==> src/rtl/bidirect_deserializer_if.sv <==
// Port bundle for the bidirectional serial-in/parallel-out receiver.
// Framing and serial inputs come from the master; the assembled word and status come back from the slave.
interface bidirect_deserializer_if #(
  parameter int WIDTH = 4
);
  logic             start;
  logic             dir;
  logic             bit_en;
  logic             sin;
  logic [WIDTH-1:0] q;
  logic             valid;
  logic             busy;
  logic             overrun;
  logic [0:0]       fsm_state;

  // valid has no ready partner: it is a one-cycle pulse and q holds until the next completion,
  // so a consumer that misses the pulse can still read the last word from q.
  modport master (
    output start, dir, bit_en, sin,
    input  q, valid, busy, overrun, fsm_state
  );

  modport slave (
    input  start, dir, bit_en, sin,
    output q, valid, busy, overrun, fsm_state
  );
endinterface

==> src/rtl/bidirect_deserializer.sv <==
// Rebuilds WIDTH-bit words from a serial stream shifted MSB-first or LSB-first,
// framed by start; a new start while a frame is open drops it and flags overrun.
module bidirect_deserializer #(
  parameter int WIDTH = 4
) (
  input logic                   clk,
  input logic                   rst,
  bidirect_deserializer_if.slave bus
);
  localparam int          CW   = $clog2(WIDTH);
  localparam logic [CW-1:0] LAST = CW'(WIDTH - 1);

  localparam logic [0:0] IDLE = 1'b0;
  localparam logic [0:0] RECV = 1'b1;

  logic [0:0]       state;
  logic [CW-1:0]    count;
  logic [WIDTH-1:0] sr;
  logic [WIDTH-1:0] sr_next;
  logic             dir_l;
  logic [WIDTH-1:0] q_r;
  logic             valid_r;
  logic             overrun_r;

  // dir_l=0 shifts toward the MSB (first bit ends up on top); dir_l=1 shifts toward the LSB.
  always_comb begin
    sr_next = sr;
    if (dir_l) sr_next = {bus.sin, sr[WIDTH-1:1]};
    else       sr_next = {sr[WIDTH-2:0], bus.sin};
  end

  always_ff @(posedge clk) begin
    if (rst) begin
      state     <= IDLE;
      count     <= '0;
      sr        <= '0;
      dir_l     <= 1'b0;
      q_r       <= '0;
      valid_r   <= 1'b0;
      overrun_r <= 1'b0;
    end else begin
      valid_r   <= 1'b0;
      overrun_r <= 1'b0;
      case (state)
        IDLE: begin
          if (bus.start) begin
            dir_l <= bus.dir;
            sr    <= '0;
            count <= '0;
            state <= RECV;
          end
        end
        RECV: begin
          // start wins over a coincident data bit; that bit belongs to the dropped frame
          if (bus.start) begin
            overrun_r <= 1'b1;
            dir_l     <= bus.dir;
            sr        <= '0;
            count     <= '0;
          end else if (bus.bit_en) begin
            sr <= sr_next;
            if (count == LAST) begin
              q_r     <= sr_next;
              valid_r <= 1'b1;
              count   <= '0;
              state   <= IDLE;
            end else begin
              count <= count + 1'b1;
            end
          end
        end
        default: state <= IDLE;
      endcase
    end
  end

  assign bus.q         = q_r;
  assign bus.valid     = valid_r;
  assign bus.overrun   = overrun_r;
  assign bus.busy      = (state == RECV);
  assign bus.fsm_state = state;
endmodule
==> src/flat_wrapper.sv <==
// flat-port wrapper written by rule: the top's interface ports become plain ports
module bidirect_deserializer_flat 
#(
  parameter int WIDTH = 4
)
  (clk, rst, bus_start, bus_dir, bus_bit_en, bus_sin, bus_q, bus_valid, bus_busy, bus_overrun, bus_fsm_state);
  bidirect_deserializer_if #(.WIDTH(WIDTH)) bus_i ();
  input logic clk;
  input logic rst;
  input wire logic [$bits(bus_i.start)-1:0] bus_start;
  input wire logic [$bits(bus_i.dir)-1:0] bus_dir;
  input wire logic [$bits(bus_i.bit_en)-1:0] bus_bit_en;
  input wire logic [$bits(bus_i.sin)-1:0] bus_sin;
  output wire logic [$bits(bus_i.q)-1:0] bus_q;
  output wire logic [$bits(bus_i.valid)-1:0] bus_valid;
  output wire logic [$bits(bus_i.busy)-1:0] bus_busy;
  output wire logic [$bits(bus_i.overrun)-1:0] bus_overrun;
  output wire logic [$bits(bus_i.fsm_state)-1:0] bus_fsm_state;
  assign bus_i.start = bus_start;
  assign bus_i.dir = bus_dir;
  assign bus_i.bit_en = bus_bit_en;
  assign bus_i.sin = bus_sin;
  assign bus_q = bus_i.q;
  assign bus_valid = bus_i.valid;
  assign bus_busy = bus_i.busy;
  assign bus_overrun = bus_i.overrun;
  assign bus_fsm_state = bus_i.fsm_state;
  bidirect_deserializer #(.WIDTH(WIDTH)) u_core (.clk(clk), .rst(rst), .bus(bus_i));
endmodule
==> config.mk <==
export PLATFORM = ihp-sg13g2
export DESIGN_NAME = bidirect_deserializer_flat
export DESIGN_NICKNAME = d
export VERILOG_FILES = /design/src/rtl/bidirect_deserializer_if.sv /design/src/rtl/bidirect_deserializer.sv /design/src/flat_wrapper.sv
export SDC_FILE = /design/constraint.sdc
export NUM_CORES = 1
export LEC_CHECK = 0
export ABC_CLOCK_PERIOD_IN_PS = 1200
export BUFFER_PORTS_ARGS = -buffer_cell sg13g2_buf_2
export CORE_UTILIZATION = 30
export DETAILED_ROUTE_END_ITERATION = 6
export HOLD_SLACK_MARGIN = 0.08
export PLACE_DENSITY_LB_ADDON = 0.15
export SETUP_SLACK_MARGIN = 0.1
export SYNTH_ARGS = -nofsm -noshare
export SYNTH_HDL_FRONTEND = slang
export SYNTH_SLANG_ARGS = --single-unit
export TNS_END_PERCENT = 50
==> constraint.sdc <==
create_clock -name clk -period 1.2 [get_ports clk]
set_clock_uncertainty 0.05 [all_clocks]
set_input_delay 0.12 -clock clk [delete_from_list [all_inputs] [get_ports clk]]
set_output_delay 0.12 -clock clk [all_outputs]
set_load 0.005 [all_outputs]
# Word level (Yosys, flattened, before mapping)
# Cells that the tools add are included.
op_classes:
  muxes: 17
  bitwise_logic: 3
  eq_ne: 3
  addsub: 1
  n_reduce_logical: 4
op_table:
  columns: ["cell", "count"]
  rows:
  - ["two-way mux 4 bit", 4]
  - ["two-way mux 2 bit", 4]
  - ["one-hot mux 4 bit (2 select lines)", 1]
  - ["two-way mux 1 bit", 6]
  - ["one-hot mux 2 bit (2 select lines)", 1]
  - ["AND reduction 4 bit", 1]
  - ["OR reduction 4 bit", 1]
  - ["!= test 3 bit, second input constant", 1]
  - ["inverter 1 bit", 3]
  - ["adder 2 x 1 -> 2 bit, second input constant", 1]
  - ["equality test 2 bit, second input constant", 1]
  - ["!= test 2 bit, second input constant", 1]
  - ["one-hot mux 1 bit (2 select lines)", 1]
  - ["AND reduction 2 bit", 1]
  - ["OR reduction 2 bit", 1]
word_totals:
  register_bits: 14
  out_inout_bits: 8
  word_cells: 35
  inputBits: 6

# Logic depth before layout (Yosys ltp)
# Gate-level depths: netlist of the first run.
logic_depth:
  depth_word: 5
  depth_mapped: 4
  depth_no_buf: 3

# Worst setup path before layout of the first run
# OpenSTA, ideal clock, no wires.
synth_timing:
  path_kind: "reg2reg"
  startpoint: "register u_core.state, in the netlist u_core.bus.busy"
  endpoint: "register u_core.q_r[2], in the netlist u_core.bus.q[2]"
  period_less_slack_ns: 0.773
  slack_ns: 0.427
  arrival_ns: 0.596
  setup_ns: 0.128
  required_ns: 1.022
  path_stages_with_launch: 5
  path_cell_list: "dfrbpq_1 -> nand3b_1 -> buf_4 -> nand2b_1 -> o21ai_1"
synth_via:
  elab_chain_len: 1
synth_rtl:
  columns: ["item", "line_no", "source"]
  rows:
  - ["from (decl)", "bidirect_deserializer.sv:16", "logic [0:0] state;"]
  - ["from (signal assigned)", "bidirect_deserializer.sv:34", "state <= IDLE;"]
  - ["from (signal assigned)", "bidirect_deserializer.sv:50", "state <= RECV;"]
  - ["from (signal assigned)", "bidirect_deserializer.sv:66", "state <= IDLE;"]
  - ["AND reduction 4 bit (no source line)", null, null]
  - ["to (signal assigned)", "bidirect_deserializer.sv:63", "q_r <= sr_next;"]
  - ["to (decl)", "bidirect_deserializer.sv:21", "logic [WIDTH-1:0] q_r;"]
# Every way passes these cells.
# A chain may end at the register's enable or synchronous reset.

# Worst setup path after layout of the first run
# Ends and elaborated chain as after synthesis.

==> results of run 1 <==
## where the power goes
part	internal [uW]	switching, uW	total (uW)
clock network	50.3	85.4	136
logic	23.2	22.1	45.4
registers	632	5.15	637
total	705	113	818
## routing by layer
| metal | wire [um] | vias up |
|---|---|---|
| Metal1 | - | 280 |
| Metal2 | 975 | 217 |
| Metal3 | 784 | 2 |
| Metal4 | 10 | 0 |
| Metal5 | 0 | - |
## through the flow
step / power [uW] / area, um2
2_1_floorplan: 673 / 1280
4_1_cts: 827 / 1460
5_1_grt: 851 / 1460
3_5_place_dp: 690 / 1390
3_3_place_gp: 690 / 1390
6_report: 818 / 1460
## kinds of logic after synthesis
family,after synthesis,share of synthesized area (%)
and+or+nand+nor,26,18.7
AOI/OAI and AO/OA,15,11.5
buffers and inverters,3,2.45
DFF,14,58.0
other,1,0.613
muxes,4,6.29
xor gates and xnor gates,2,2.45
## flip-flops by register name, indices dropped and copies added (netlist names)
register and flops:
u_core.dir_l 1, u_core.bus.overrun 1, u_core.bus.busy 1, u_core.bus.valid 1
u_core.count 2, u_core.sr 4, u_core.bus.q 4
## synth_stat cells
| cell type | number | area [um2] |
|---|---|---|
| nand2b_1 | 5 | 45.4 |
| nand3_1 | 2 | 18.1 |
| buf_1 | 2 | 14.5 |
| a21oi_1 | 7 | 63.5 |
| nand2_1 | 8 | 58.1 |
| tiehi | 1 | 7.26 |
| or2_1 | 1 | 9.07 |
| nand3b_1 | 1 | 12.7 |
| nor2_1 | 2 | 14.5 |
| mux2_2 | 1 | 20.0 |
| dfrbpq_1 | 14 | 686 |
| buf_4 | 1 | 14.5 |
| nor3_1 | 3 | 27.2 |
| o21ai_1 | 8 | 72.6 |
| mux2_1 | 3 | 54.4 |
| nor2b_1 | 4 | 36.3 |
| xor2_1 | 2 | 29.0 |
## worst register-to-register path, delay by kind of cell, from the launching register on
family	cells	stage delay (ns)
AO/OA/AOI/OAI	1	0.10
buffers and inverters	1	0.16
flip-flops	1	0.26
AND/OR/NAND/NOR	2	0.26
## cell type report
cell class                      instances  area, um2
Multi-Input combinational cell         47        461
Timing Repair Buffer                   19        189
Fill cell                             253       2310
Sequential cell                        14        686
Clock buffer                            3       27.2
Tie cell                               14        102
## worst max path at each step
stage	start	endpoint	slack [ns]	cells after the start
after floorplan	u_core.bus.busy	u_core.bus.q[2]	0.43	4
after global placement	u_core.bus.busy	u_core.bus.q[2]	0.29	4
after detailed placement	u_core.bus.busy	u_core.bus.q[2]	0.26	4
after CTS	u_core.bus.busy	u_core.bus.q[2]	0.24	4
after global routing	u_core.bus.busy	u_core.bus.q[2]	0.16	4
final	u_core.bus.busy	u_core.bus.q[2]	0.24	4
## cell usage in the layout, fill, tap and decap left out
cell type      count
dlygate4sd3_1      3
buf_1              3
mux2_2             1
xor2_1             2
nor2_1             2
tiehi             14
a21oi_1            7
mux2_1             3
o21ai_1            8
nor2b_1            4
nand2b_1           5
or2_1              1
nor3_1             3
nand3b_1           1
dfrbpq_1          14
nand2_1            8
buf_2             16
nand3_1            2
==> metrics.md, run 1 <==
| Metric | Value |
|---|---|
| Outcome | `completed` |
| Source of the worst register-to-register timing path | `u_core.bus.busy` |
| Estimated wirelength of the detail-placed design | `1380 um` |
| Highest ir drop seen on vdd | `around 3200 uV` |
| Count of cells resized by post-cts repair | `0` |
| Hold_buf cts | `3` |
| Class of the worst hold path | `in -> reg` |
| Terminating pin of the worst hold path | `u_core.bus.busy` |
| Clock sink count | `14` |
| Final hold violations | `0` |
| Worst hold margin | `about 0.096 ns` |
| Antenna violations before repair | `0` |
| Max-cap violations | `0` |
| Layer with the highest usage | `Metal2` |
| Slack of the worst reg-to-reg path | `~0.24 ns` |
| Detailed-route via count | `499` |
| Worst hold start | `bus_start` |
| Overall die height | `97.8 um` |
| Least-Margin Pin Slew | `around 0.18 ns` |
| Setup TNS | `0 ns` |
| Final cell count without fillers | `97` |
| Number of cells on the worst hold path | `3` |
| Global-route Metal3 utilization | `4.51%` |
| Final setup violating endpoints | `0` |
| Final GP Congestion | `0.447` |
| Power Dens Cells | `about 560 nW/um2` |
| Clock root buffer | `buf_2` |
| CTS clock-pin slew for the worst setup and hold paths | `0.07 ns` |
| Arrival time reported for the critical path endpoint | `0.95 ns` |
| Cell Rows | `16` |
| Crit path time final | `roughly 0.96 ns` |
| Slew Limit Fails | `0` |
| Cell count after placement | `91` |
| Portion of the clock cycle consumed by the worst path in the final layout | `79.8%` |
| Number of port buffers | `13` |
| Mean instance size in the synthesized netlist | `18.2 um2` |
| Global Route Metal4 Usage | `0%` |
| Drt wl/cell | `18.2 um` |
| Critical register-to-register path endpoint | `u_core.bus.q[2]` |
| Fraction of layout cells with a size suffix above 1 | `between 10% and 20%` |
| RSZ-0062 raised after global routing | `false` |
| Mapped Area | `1180 um2` |
| Total iterations of the first detailed-routing run | `4` |
| Synthesis Warnings | `1` |
| Required time worst endpoint | `1.20 ns` |
| Fmax | `about 1000 MHz` |
| Total core area | `3770 um2` |
| Type of element capturing the critical path | `flop` |
| Starting DRC count in detailed routing | `41` |
| Global-route wire length before repair | `3050 um` |
| H-tree depth | `1` |
| List of cells traversed by the critical path | `nand3b_1 > buf_1 > nand2b_1 > o21ai_1` |
| Maximum number of pins on one net before global-route repair | `9` |
| Synthesized flop and latch total | `14` |
| Sort of element at the start of the critical path | `flop` |
| Post-layout net count | `105` |
| GR Util All Layers | `under 10%` |
| Die width | `97.8 um` |
| Number of buffers created by CTS | `3` |
| Post CTS Setup Buffer Count | `0` |
| Buf+Inv Stages, Crit Path | `1` |
| Number of global-route vias before repair | `about 540` |
| Static power due to leakage | `0.148 uW` |
| Synth unique cells | `17` |
| Total grt overflow | `0` |
| DIE AREA | `9560 um2` |
| Longest Clk Path Bufs | `2` |
| Setup slack of the critical path after layout | `0.242 ns` |
| Cells after Synth | `65` |
| Metal2 Resource Use GR | `8.07%` |
| Clock latency on the worst-skew pair | `approximately 0.17 ns` |
| Routed vias/inst | `roughly 5.1` |
| Register-to-Register Path Depth | `4` |
| Worst stage delay on the critical path | `0.26 ns` |
| Classification of the worst setup path | `reg -> reg` |
| Total wirelength of the detailed-routed design | `1770 um` |
| Area growth, synth to finish | `23.8%` |
| Number of nets with antenna violations after detailed routing | `0` |
| Slew headroom | `just over 90%` |
| Inserted Diodes | `0` |
| Worst slack after detailed placement | `between 0.2 and 0.3 ns` |
| Clock tree from TritonCTS | `done` |
| Fin util | `38.8%` |
| Initial core utilization | `about a third` |
| Crit path max-delay family | `flip-flops` |
| Proportion of synthesized chip area in sequential cells | `about 58%` |
| Count of pins on the block boundary | `14` |
| Number of max-fanout violations in the final report | `0` |
| Critical path fanouts, max | `8` |
| Well-tap cell count | `0` |
| Cell with the largest stage delay on the worst path | `dfrbpq_1` |
| # DRC | `0` |
Power figures use the tool's default switching activity.
==> run 2, diff against run 1 <==
--- a/config.mk
+++ b/config.mk
@@ -5,7 +5,7 @@
 export SDC_FILE = /design/constraint.sdc
 export NUM_CORES = 1
 export LEC_CHECK = 0
-export ABC_CLOCK_PERIOD_IN_PS = 1200
+export ABC_CLOCK_PERIOD_IN_PS = 900
 export BUFFER_PORTS_ARGS = -buffer_cell sg13g2_buf_2
 export CORE_UTILIZATION = 30
 export DETAILED_ROUTE_END_ITERATION = 6
==> constraint.sdc (replaced) <==
create_clock -name clk -period 0.9 [get_ports clk]
set_clock_uncertainty 0.05 [all_clocks]
set_input_delay 0.09 -clock clk [delete_from_list [all_inputs] [get_ports clk]]
set_output_delay 0.09 -clock clk [all_outputs]
set_load 0.005 [all_outputs]
==> run 2 against run 1 <==
Net effect:
- clock-buffer cell count unchanged
- largest power group unchanged
- via count increased by 0.80%
- critical path depth unchanged
- global-route usage about the same
- register-to-register slack got worse by 0.18 ns
- non-clock buffer count increased by 4
==> metrics.md, run 2 (synthesis results as in run 1) <==
| Metric | Value |
|---|---|
| Outcome | `completed` |
| Slew Limit Fails | `0` |
| Total grt overflow | `0` |
| Classification of the worst setup path | `reg -> reg` |
| Summed area of non-filler cells in the final layout | `between 1500 and 2000 um2` |
| Clock tree from TritonCTS | `done` |
| Fillcell total | `250` |
| Global-route Metal3 utilization | `4.70%` |
| Metal2 Resource Use GR | `~7.6%` |
| Total iterations of the first detailed-routing run | `2` |
| Portion of the clock cycle consumed by the worst path in the final layout | `92.7%` |
| H-tree depth | `1` |
| Setup TNS | `0 ns` |
| Total core area | `between 3000 and 4000 um2` |
| Number of max-fanout violations in the final report | `0` |
| Post-layout net count | `109` |
| Most used cells in the layout excluding fill and tap cells | `buf_2 (16), dfrbpq_1 (14), tiehi (14)` |
| Sort of element at the start of the critical path | `flop` |
| Layer with the highest usage | `Metal2` |
| Count of pins on the block boundary | `14` |
| RSZ-0062 raised after global routing | `true` |
| Fin util | `39.8%` |
| Slew headroom | `94.7%` |
| Overall die height | `97.8 um` |
| Worst stage delay on the critical path | `0.20 ns` |
| Number of buffers created by CTS | `3` |
| Required time worst endpoint | `0.90 ns` |
| Part of the power in combinational logic | `5.8%` |
| Final setup violating endpoints | `0` |
| Crit path max-delay family | `simple AND/OR/NAND/NOR gates` |
| Final GP Congestion | `roughly 0.45` |
| Clock power frac | `16.9%` |
| Total internal power | `940 uW` |
| Cell Rows | `16` |
| Estimated wirelength of the detail-placed design | `1460 um` |
| Number of port buffers | `13` |
| List of cells traversed by the critical path | `nand3b_1 > buf_1 > nand2b_2 > o21ai_1` |
| Area growth, synth to finish | `27.0%` |
| Detailed-route via count | `roughly 500` |
| Highest ir drop seen on vdd | `approximately 3900 uV` |
| Crit path time final | `0.834 ns` |
| Switching power | `155 uW` |
| Global-route wire length before repair | `3050 um` |
| DIE AREA | `9560 um2` |
| Clock latency on the worst-skew pair | `0.17 ns` |
| Longest Clk Path Bufs | `2` |
| Area of placed instances | `between 1000 and 1500 um2` |
| Cell with the largest stage delay on the worst path | `dfrbpq_1` |
| Most common cell after layout, fill and taps aside | `buf_2` |
| Arrival time reported for the critical path endpoint | `0.83 ns` |
| Well-tap cell count | `0` |
| Buf+Inv Stages, Crit Path | `1` |
| Global Route Metal4 Usage | `0%` |
| Class of the worst hold path | `in -> reg` |
| Sequential fraction of design power | `between 70% and 80%` |
| Number of nets with antenna violations after detailed routing | `0` |
| Final cell count without fillers | `101` |
| Fraction of layout cells with a size suffix above 1 | `between 20% and 30%` |
| Static power due to leakage | `0.146 uW` |
| # DRC | `0` |
| Least-Margin Pin Slew | `0.134 ns` |
| Routed vias/inst | `4.98` |
| Fmax | `roughly 1200 MHz` |
| Clock sink count | `14` |
| Starting DRC count in detailed routing | `15` |
| Die width | `just under 100 um` |
| Critical path fanouts, max | `4` |
| Max-cap violations | `0` |
| Drt wl/cell | `18.7 um` |
| Switch share | `14.2%` |
| GR Util All Layers | `under 10%` |
| Total wirelength of the detailed-routed design | `1890 um` |
| Final hold violations | `0` |
| Power Dens Cells | `729 nW/um2` |
| Cell count after placement | `94` |
| Clock root buffer | `buf_2` |
| CTS clock-pin slew for the worst setup and hold paths | `0.07 ns` |
| Initial core utilization | `between 30% and 40%` |
| Type of element capturing the critical path | `flop` |
| Number of global-route vias before repair | `519` |
| Maximum number of pins on one net before global-route repair | `8` |
| Worst hold margin | `0.0825 ns` |
| Inserted Diodes | `0` |
| Antenna violations before repair | `0` |
run 2: changes by cell type in the layout (fill, tap and decap cells not counted):
cell	change
a21oi_1	-2
a21oi_2	+2
buf_1	+6
nand2b_1	-3
dlygate4sd3_1	-2
nand2b_2	+3
run 2: worst min-delay path: stages:
cell     delay (ns)
buf_2          0.07
nor2b_1        0.04
o21ai_1        0.04
o21ai_1        0.04
run 2: path summary, 6_finish.rpt:
| check | start | end | slack, ns | cells after the start |
|---|---|---|---|---|
| max reg2reg | u_core.bus.busy | u_core.bus.q[0] | 0.07 | 4 |
| max | u_core.bus.busy | u_core.bus.q[0] | 0.07 | 4 |
| min | rst | u_core.bus.q[3] | 0.08 | 4 |
| min reg2reg | u_core.sr[3] | u_core.sr[3] | 0.26 | 2 |
run 2: repair_timing:
action                     CTS  global route
hold buffers                 1             0
setup buffers                2             1
setup endpoints to repair   10            13
pin swaps                    0             3
hold endpoints to repair     1             0
gates resized for setup      1             4
run 2: through the flow:
step / worst slack (ns) / total power, uW
floorplan: 0.127 / 897
global placement: 0.0789 / 921
detailed placement: 0.0688 / 921
CTS: 0.0731 / 1110
global route: -0.0281 / 1140
finish: 0.0661 / 1100
run 2: area by class of cell:
class | count | area (um2) | area share (%)
multi-input cells | 47 | 488 | 32.5
repair buffers | 23 | 200 | 13.3
tie cells | 14 | 102 | 6.76
clock buffers | 3 | 27.2 | 1.81
flip-flops and latches | 14 | 686 | 45.7
run 2: layer usage:
metal / vias to the layer above / share of wire, % / wire [um]
Metal5: - / 0 / 0
Metal1: 293 / - / -
Metal2: 210 / 56 / 1060
Metal3: 0 / 44 / 825
Metal4: 0 / 0 / 0
run 2: power groups by stage:
stage | clock (uW) | combinational, uW | sequential, uW
floorplan | 0 | 31.0 | 866
global placement | 0 | 56.6 | 865
detailed placement | 0 | 56.8 | 865
CTS | 200 | 61.6 | 844
global route | 222 | 71.9 | 842
finish | 185 | 64.0 | 846
==> run 3, diff against run 2 <==
--- a/config.mk
+++ b/config.mk
@@ -7,11 +7,13 @@
 export LEC_CHECK = 0
 export ABC_CLOCK_PERIOD_IN_PS = 900
 export BUFFER_PORTS_ARGS = -buffer_cell sg13g2_buf_2
+export CORE_MARGIN = 22
 export CORE_UTILIZATION = 30
 export DETAILED_ROUTE_END_ITERATION = 6
 export HOLD_SLACK_MARGIN = 0.08
 export PLACE_DENSITY_LB_ADDON = 0.15
 export SETUP_SLACK_MARGIN = 0.1
+export SLEW_MARGIN = 15
 export SYNTH_ARGS = -nofsm -noshare
 export SYNTH_HDL_FRONTEND = slang
 export SYNTH_SLANG_ARGS = --single-unit
==> run 3 against run 2 <==
Net effect:
- critical path depth increased by 1
- sequential cell count did not move
- global-route usage shrank 0.38 points
- total power is 0.78% higher
- critical endpoint is now u_core.bus.q[1]
- largest power group unchanged
==> metrics.md, run 3 (synthesis results as in run 1) <==
| Metric | Value |
|---|---|
| Least-Margin Pin Slew | `0.143 ns` |
| Switch share | `14.1%` |
| Sequential fraction of design power | `roughly three quarters` |
| Highest ir drop seen on vdd | `2850 uV` |
| Final cell count without fillers | `100` |
| Crit path depth | `5` |
| Cell Rows | `16` |
| Final Total Pwr | `1100 uW` |
| Class of the worst hold path | `in -> reg` |
| RSZ-0062 raised after global routing | `true` |
| Maximum number of pins on one net before global-route repair | `8` |
| Number of nets with antenna violations after detailed routing | `0` |
| GR Util All Layers | `~2.6%` |
| Fmax | `1270 MHz` |
| Most common cell after layout, fill and taps aside | `buf_2` |
| Overall die height | `107 um` |
| Estimated wirelength of the detail-placed design | `1530 um` |
| Clock sink count | `14` |
| Worst stage delay on the critical path | `0.21 ns` |
| Starting DRC count in detailed routing | `25` |
| Crit path max-delay family | `flip-flops` |
| Power Dens Cells | `720 nW/um2` |
| Portion of the clock cycle consumed by the worst path in the final layout | `about 87%` |
| # DRC | `0` |
| Post-layout net count | `approximately 110` |
| Outcome | `completed` |
| Number of port buffers | `13` |
| Cell count after placement | `94` |
| Final setup violating endpoints | `0` |
| Clock latency on the worst-skew pair | `0.17 ns` |
| Clock power frac | `between 10% and 20%` |
| DIE AREA | `11400 um2` |
| Die width | `107 um` |
| Number of buffers created by CTS | `3` |
| Max-cap violations | `0` |
| Buf+Inv Stages, Crit Path | `2` |
| Most used cells in the layout excluding fill and tap cells | `buf_2 (16), tiehi (14), dfrbpq_1 (12)` |
| Static power due to leakage | `about 0.15 uW` |
| H-tree depth | `1` |
| Well-tap cell count | `0` |
| Initial core utilization | `31.3%` |
| Most repeated library cell on the critical path | `o21ai_1` |
| Part of the power in combinational logic | `6.4%` |
| Clock root buffer | `buf_2` |
| Register-to-Register Path Depth | `5` |
| Drt wl/cell | `19.4 um` |
| Type of element capturing the critical path | `flop` |
| Switching power | `156 uW` |
| Total core area | `3770 um2` |
| Source of the worst register-to-register timing path | `u_core.bus.busy` |
| Critical register-to-register path endpoint | `u_core.bus.q[1]` |
| Worst slack after detailed placement | `~0.053 ns` |
| Slew headroom | `94.3%` |
| Required time worst endpoint | `0.91 ns` |
| Longest Clk Path Bufs | `2` |
| Antenna violations before repair | `0` |
| Fraction of layout cells with a size suffix above 1 | `26.0%` |
| Arrival time reported for the critical path endpoint | `0.80 ns` |
| Global-route wire length before repair | `3070 um` |
| Sort of element at the start of the critical path | `flop` |
| Setup TNS | `0 ns` |
| Setup slack of the critical path after layout | `0.114 ns` |
| Detailed-route via count | `between 500 and 600` |
| Endpoint of the most critical setup path | `u_core.bus.q[1]` |
| Total wirelength of the detailed-routed design | `just under 2000 um` |
| Clock tree from TritonCTS | `done` |
| Number of max-fanout violations in the final report | `0` |
| List of cells traversed by the critical path | `nand3b_1 > buf_4 > buf_8 > o21ai_1 > o21ai_1` |
| Fillcell total | `243` |
| Classification of the worst setup path | `reg -> reg` |
| Multi-input gate area in the final layout | `483 um2` |
| Area growth, synth to finish | `29.6%` |
| Total internal power | `~950 uW` |
| Critical path fanouts, max | `6` |
| Routed vias/inst | `5.03` |
| Crit path time final | `0.786 ns` |
| Slew Limit Fails | `0` |
| Slack of the worst reg-to-reg path | `0.11 ns` |
| Number of cells on the worst hold path | `4` |
| Total iterations of the first detailed-routing run | `3` |
| Number of global-route vias before repair | `542` |
| Count of pins on the block boundary | `14` |
| CP startpoint | `u_core.bus.busy` |
| Total grt overflow | `0` |
| Final hold violations | `0` |
| Final GP Congestion | `0.473` |
| FF+latch area | `approximately 690 um2` |
| Inserted Diodes | `0` |
| CTS clock-pin slew for the worst setup and hold paths | `about 0.080 ns` |
| Cell with the largest stage delay on the worst path | `dfrbpq_2` |
run 3: cell types whose count changed in the layout (fill, tap and decap cells not counted):
cell,change
buf_1,-5
buf_4,+2
dfrbpq_1,-2
dfrbpq_2,+2
buf_8,+1
dlygate4sd3_1,+1
nand2b_1,+1
nand2b_2,-1
run 3: repair_timing:
action / CTS / global route
endpoints found under the setup margin: 10 / 13
hold buffers: 2 / 0
pin swaps: 0 / 2
setup buffers: 1 / 0
hold endpoints to repair: 2 / 0
resized for setup: 1 / 8
run 3: cell type report:
cell class	instances	share of cell area [%]
flip-flops and latches	14	45.0
multi-input cells	47	31.5
repair buffers	22	15.1
tie cells	14	6.63
clock buffers	3	1.78
run 3: how the worst min path moves through the flow:
stage | from | to | slack, ns
after floorplan | bus_start | u_core.count[0] | 0.1
after global placement | bus_dir | u_core.dir_l | 0.22
after detailed placement | bus_dir | u_core.dir_l | 0.22
after CTS | bus_bit_en | u_core.count[0] | 0.12
after global routing | bus_bit_en | u_core.count[0] | 0.15
final | bus_bit_en | u_core.count[0] | 0.14
run 3: worst min-delay path, stage by stage:
cell     delay (ns)
buf_2          0.08
nand2_1        0.05
xor2_1         0.07
nor3_1         0.04
run 3: stage by stage:
step                cell area [um2]  hold slack, ns  util, %
floorplan                      1280          0.0987        -
global placement               1420           0.217     37.5
detailed placement             1420           0.223     37.5
CTS                            1500           0.120     39.7
global route                   1530           0.148     40.6
finish                         1530           0.138     40.6
run 3: power groups by stage:
| stage | clock [uW] | combinational, uW | sequential, uW |
|---|---|---|---|
| 3_3_place_gp | 0 | 57.6 | 865 |
| 6_report | 184 | 70.9 | 848 |
| 3_5_place_dp | 0 | 57.8 | 865 |
| 5_1_grt | 213 | 78.8 | 846 |
| 2_1_floorplan | 0 | 31.0 | 866 |
| 4_1_cts | 197 | 65.9 | 845 |
run 3: metal layers:
metal	vias up	GRT usage (%)	wire length [um]
Metal1	288	-	-
Metal2	211	6.60	1000
Metal3	4	4.14	923
Metal4	0	0	15
Metal5	-	0	0
